--- src/rtl/sram_lb_pkg.sv ---
// Shared types and width helper for the SRAM-backed line buffer.
package sram_lb_pkg;

  typedef enum logic [1:0] {
    IDLE = 2'd0,
    RD   = 2'd1,
    WR   = 2'd2,
    OUT  = 2'd3
  } lb_state_e;

  // Bits needed to index n items, never less than one.
  function automatic int width_of(input int n);
    return (n <= 1) ? 1 : $clog2(n);
  endfunction

endpackage

--- src/rtl/sram_sp_model.sv ---
// Generic single-port synchronous SRAM, one-cycle read latency; stands in for the foundry macro.
module sram_sp_model
  import sram_lb_pkg::*;
#(
  parameter int DEPTH  = 256,
  parameter int DATA_W = 8,
  parameter int AW     = width_of(DEPTH)
) (
  input  logic              clk,
  input  logic              en,
  input  logic              we,
  input  logic [AW-1:0]     addr,
  input  logic [DATA_W-1:0] wdata,
  output logic [DATA_W-1:0] q
);

  logic [DATA_W-1:0] mem [DEPTH];

  // Read data only updates on a read; a write leaves q untouched.
  always_ff @(posedge clk) begin
    if (en) begin
      if (we) mem[addr] <= wdata;
      else    q         <= mem[addr];
    end
  end

endmodule

--- src/rtl/sram_line_buffer.sv ---
// Line-buffer controller: keeps NUM_LINES-1 lines in a single-port SRAM ring and
// emits, per accepted pixel, the vertical column of NUM_LINES pixels.
module sram_line_buffer
  import sram_lb_pkg::*;
#(
  parameter int DATA_W    = 8,
  parameter int LINE_W    = 128,
  parameter int NUM_LINES = 3,
  parameter int ADDR_W    = width_of(LINE_W*(NUM_LINES-1)),
  parameter int COL_W     = width_of(LINE_W)
) (
  input  logic                        clk,
  input  logic                        reset,
  input  logic                        clr,
  input  logic                        in_valid,
  output logic                        in_ready,
  input  logic [DATA_W-1:0]           in_data,
  output logic                        out_valid,
  input  logic                        out_ready,
  output logic [DATA_W*NUM_LINES-1:0] out_col,
  output logic [COL_W-1:0]            out_col_idx,
  output logic                        out_full
);

  localparam int N     = NUM_LINES - 1;
  localparam int KW    = width_of(NUM_LINES);
  localparam int SW    = width_of(N);
  localparam int DEPTH = LINE_W * N;

  localparam logic [KW-1:0]    K_TOP  = KW'(N);
  localparam logic [SW-1:0]    S_TOP  = SW'(N - 1);
  localparam logic [COL_W-1:0] C_LAST = COL_W'(LINE_W - 1);

  lb_state_e                         state;
  logic [KW-1:0]                     k;
  logic [SW-1:0]                     wl;
  logic [COL_W-1:0]                  c;
  logic [KW-1:0]                     f;
  logic [DATA_W-1:0]                 pix;
  logic [NUM_LINES-1:0][DATA_W-1:0]  col_q;

  logic [SW-1:0]     rd_slot;
  logic [SW-1:0]     slot;
  logic [ADDR_W-1:0] addr;
  logic              mem_en;
  logic              mem_we;
  logic [DATA_W-1:0] q;
  logic              cap_en;
  logic [KW-1:0]     cap_k;

  // (wl - k) mod N via compare-and-subtract; N need not be a power of two.
  always_comb begin
    int t;
    t = int'(wl) + N - int'(k);
    if (t >= N) t = t - N;
    rd_slot = SW'(t);
  end

  always_comb begin
    slot   = (state == WR) ? wl : rd_slot;
    addr   = ADDR_W'(slot) * ADDR_W'(LINE_W) + ADDR_W'(c);
    mem_en = (state == RD) || (state == WR);
    mem_we = (state == WR);
  end

  // Q lands one cycle after its read: row k+1 while still in RD, row 1 in WR.
  always_comb begin
    cap_en = ((state == RD) && (k != K_TOP)) || (state == WR);
    cap_k  = (state == WR) ? KW'(1) : k + KW'(1);
  end

  sram_sp_model #(
    .DEPTH  (DEPTH),
    .DATA_W (DATA_W),
    .AW     (ADDR_W)
  ) u_ram (
    .clk   (clk),
    .en    (mem_en),
    .we    (mem_we),
    .addr  (addr),
    .wdata (pix),
    .q     (q)
  );

  always_ff @(posedge clk) begin
    if (reset) begin
      state       <= IDLE;
      in_ready    <= 1'b0;
      out_valid   <= 1'b0;
      k           <= '0;
      wl          <= '0;
      c           <= '0;
      f           <= '0;
      pix         <= '0;
      col_q       <= '0;
      out_col_idx <= '0;
      out_full    <= 1'b0;
    end else if (clr) begin
      // SRAM keeps stale lines; the fill count masks them out.
      state     <= IDLE;
      in_ready  <= 1'b0;
      out_valid <= 1'b0;
      k         <= '0;
      wl        <= '0;
      c         <= '0;
      f         <= '0;
    end else begin
      if (cap_en) col_q[cap_k] <= (cap_k <= f) ? q : '0;
      unique case (state)
        IDLE: begin
          in_ready <= 1'b1;
          if (in_valid && in_ready) begin
            pix      <= in_data;
            k        <= K_TOP;
            in_ready <= 1'b0;
            state    <= RD;
          end
        end
        RD: begin
          k <= k - KW'(1);
          if (k == KW'(1)) state <= WR;
        end
        WR: begin
          col_q[0]    <= pix;
          out_col_idx <= c;
          out_full    <= (f == K_TOP);
          out_valid   <= 1'b1;
          if (c == C_LAST) begin
            c  <= '0;
            wl <= (wl == S_TOP) ? '0 : wl + SW'(1);
            if (f != K_TOP) f <= f + KW'(1);
          end else begin
            c <= c + COL_W'(1);
          end
          state <= OUT;
        end
        OUT: begin
          if (out_ready) begin
            out_valid <= 1'b0;
            in_ready  <= 1'b1;
            state     <= IDLE;
          end
        end
        default: state <= IDLE;
      endcase
    end
  end

  assign out_col = col_q;

endmodule
--- config.mk ---
export PLATFORM = ihp-sg13g2
export DESIGN_NAME = sram_line_buffer
export DESIGN_NICKNAME = d
export VERILOG_FILES = /design/src/rtl/sram_lb_pkg.sv /design/src/rtl/sram_sp_model.sv /design/src/rtl/sram_line_buffer.sv
export SDC_FILE = /design/constraint.sdc
export NUM_CORES = 2
export LEC_CHECK = 0
export ABC_AREA = 1
export BUFFER_PORTS_ARGS = -buffer_cell sg13g2_buf_2
export CORE_MARGIN = 17
export CORE_UTILIZATION = 62
export CTS_CLUSTER_SIZE = 8
export DETAILED_ROUTE_END_ITERATION = 12
export GPL_ROUTABILITY_DRIVEN = 0
export PLACE_DENSITY = 0.87
export SYNTH_ARGS = -nofsm -noshare
export SYNTH_HDL_FRONTEND = slang
export SYNTH_SLANG_ARGS = --single-unit
--- constraint.sdc ---
create_clock -name clk -period 1.8 [get_ports clk]
set_input_delay 0 -clock clk [delete_from_list [all_inputs] [get_ports clk]]
set_output_delay 0 -clock clk [all_outputs]
set_load 0.03 [all_outputs]
==> metrics.txt <==
Worst-Skew Late Latency=520 ps; outcome=complete, but fails checks; vias in the first global route=98400; WP buf/inv=5; DR WL/cell=43.2 um; commonest non-fill, non-tap cell in the layout=nand2_1; CTS tree=done; P_leak=6.61 uW; Final Hold Viols=0; hold_sp=in_valid; most frequent cells in the layout=nand2_1, o21ai_1, tiehi, dfrbpq_1, buf_1; Seq/Total Area, Yosys=54.2%; final WL=677000 um; synthesized cell area=0.191 mm^2; sum of negative setup slack=-76980 ps; drt via density=7.51; Routed Antenna Nets=0; ant diodes=0; CP Launch Type=flop; CP top delay family=simple AND/OR/NAND/NOR gates; number of H-tree levels=6; worst-margin pin slew=626 ps; Hold Slack=202 ps; Worst Hold Class=input port to flop; Cell Chain, Critical Path=buf_8 -> nor2_2 -> buf_16 -> buf_2 -> buf_8 -> buf_8 -> nand2_1 -> o21ai_1 -> nor2_1 -> nor2_1 -> nor2_1 -> nand2_2 -> nand2_2 -> nor2b_2 -> nand3_1 -> nor2b_2 -> nor2b_1; Post-DP HPWL=337000 um; final setup vio count=1251; final worst-path cycle share=123%; RSZ-0062 raised after global routing=yes; Final Slew Violations=0; DRC Markers=0; setup ws final=-415 ps; Vias=118000; share of cells above drive strength 1=16.8%; Worst Setup SP=c[1]$_SDFFE_PP0P_; worst vdd ir=0.0244 V; slew margin rel.=75.0%; total I/O pin count=47; initial antenna violation count=1; Critical-path top delay cell=nor2b_2; Pre-antenna DRT Iters=6; Final #Nets=15600; CP Max Fanout=8; DR iter-0 viols=18900; Logic pwr share=1.5%; syn_area_per_cell=16.0 um^2; R2R Path Start=c[1]$_SDFFE_PP0P_; Max Cap Violations=0; Layout area overhead=25.4%; footprint of the multi-input gates=0.0694 mm^2; Placeable Area=0.306 mm^2; Mapped Cells=12000; clk_skew=82.7 ps; switching pwr=18400 uW; Power per Cell Area=469 mW/mm^2; fmax=451 MHz; reg2reg setup slack=-420 ps; IO Port Bufs=46; Critical Setup Path Class=flop to flop; WP data required=2170 ps; failing checks=fanout limit, setup timing; Worst Setup End Kind=flop; YS warnings=1; Clk pwr share=41.6%; WP data arrival=2590 ps; width of the chip=589 um; Rows=146; clock-pin transition on the worst setup and hold timing paths=30 ps; #FFs+latches synth=2112; Die Ht=589 um; Pwr Total=112000 uW; tap cells=0; Root Buffer=buf_16; crit path time final=2220 ps; Sequential Power Share=56.8%; total grt overflow=0; Max clock buf depth=4; switching share of power=16.4%; Pint=93800 uW; max-fanout violation count=1; Cell variety after synth=28; crit-path max cell delay=230 ps; starting density of the core=62.4%; largest net degree at the start of global routing=17; fillers=9137; CTS Sinks=2112; first-pass GRT wire length=806000 um; Reg area=0.103 mm^2; Die Footprint=0.347 mm^2; number of clock buffers inserted by TritonCTS=345; GRT Util Overall=19.9%
==> worst reg2reg max path: stages (launching register included) <==
cell and delay (ps):
dfrbpq_2 220, buf_8 100, nor2_2 70, buf_16 120, buf_2 110, buf_8 110
buf_8 110, nand2_1 60, o21ai_1 80, nor2_1 120, nor2_1 90, nor2_1 180
nand2_2 150, nand2_2 80, nor2b_2 230, nand3_1 200, nor2b_2 80, nor2b_1 40
==> power by group through the flow <==
stage | sequential, uW | combinational, uW | clock (uW)
global placement | 64300 | 1170 | 0
finish | 63800 | 1700 | 46700
global route | 63800 | 1770 | 47500
floorplan | 64200 | 783 | 0
CTS | 63800 | 1250 | 44700
detailed placement | 64300 | 1180 | 0
==> layout make-up <==
type	instances	share of cell area, %
tie cells	2112	6.40
clock buffers	369	6.99
multi-input cells	8295	29.0
repair buffers	2395	13.5
flip-flops and latches	2112	43.2
inverters	373	0.890
==> synth_stat cells <==
library cell | instances | area, um^2
nand2_1 | 4034 | 29300
o21ai_1 | 2396 | 21700
dfrbpq_1 | 2112 | 103000
nor2_1 | 1104 | 8010
inv_1 | 362 | 1970
buf_4 | 357 | 5180
buf_8 | 332 | 7830
buf_1 | 287 | 2080
a22oi_1 | 276 | 2990
a21oi_1 | 221 | 2000
buf_2 | 149 | 1350
nand3_1 | 122 | 1110
nand2_2 | 91 | 991
buf_16 | 52 | 2360
nor2_2 | 13 | 142
nor2b_1 | 13 | 118
a221oi_1 | 9 | 131
nor3_1 | 8 | 72.6
inv_4 | 6 | 65.3
inv_2 | 4 | 29.0
and3_1 | 2 | 25.4
nand2b_1 | 2 | 18.1
a21oi_2 | 1 | 14.5
inv_8 | 1 | 18.1
nand4_1 | 1 | 10.9
nor2b_2 | 1 | 12.7
tiehi | 1 | 7.26
xnor2_1 | 1 | 14.5
==> kinds of logic after synthesis <==
kind of cell	share of synthesized area, %
compound gates	14.1
simple gates	20.8
flops	54.2
buf+inv	10.9
other cells	0.00380
xor+xnor	0.00760
==> routing by layer <==
metal   up-vias  part of all wire (%)  wire length (um)  GRT usage, %
Metal5        -                   1.6             10600         0.331
Metal4     1268                    24            165000          6.74
Metal3    16800                    36            241000          27.9
Metal2    54200                    38            260000          47.0
Metal1    45500                     -                 -             -
==> flip-flops by register name (all words and copies together) (netlist names) <==
signal / cells
wl: 1
in_ready: 1
f: 2
u_ram.q: 8
u_ram.mem: 2048
out_col_idx: 7
k: 2
out_valid: 1
state: 2
out_full: 1
pix: 8
out_col: 24
c: 7
==> stage by stage <==
step | setup WS, ps | instance area [um^2] | instances | util [%]
finish | -415 | 240000 | 15700 | 78.3
detailed placement | -579 | 213000 | 15100 | 69.7
CTS | -74.2 | 233000 | 15500 | 76.0
global placement | -411 | 213000 | 15000 | 69.7
global route | -361 | 240000 | 15700 | 78.3
floorplan | 305 | 206000 | 14100 | -
==> final timing paths <==
check                                             endpoint  depth (start not counted)
worst max-delay path                  u_ram.q[6]$_DFFE_PP_                         17
worst min-delay path                   pix[3]$_SDFFE_PP0P_                          4
worst max register to register        u_ram.q[6]$_DFFE_PP_                         17
worst min register to register  u_ram.mem[26][7]$_DFFE_PP_                          2
==> what timing repair did <==
| action | 4_1_cts | 5_1_grt |
|---|---|---|
| setup endpoints to repair | 1403 | 1906 |
| gates resized for setup | 451 | 925 |
| pin swaps | 74 | 202 |
| setup buffers | 30 | 199 |
| cloned | 0 | 0 |
| endpoints found under the hold margin | 47 | 0 |
| hold buffers | 23 | 0 |
(Power assumes the default switching activity.)
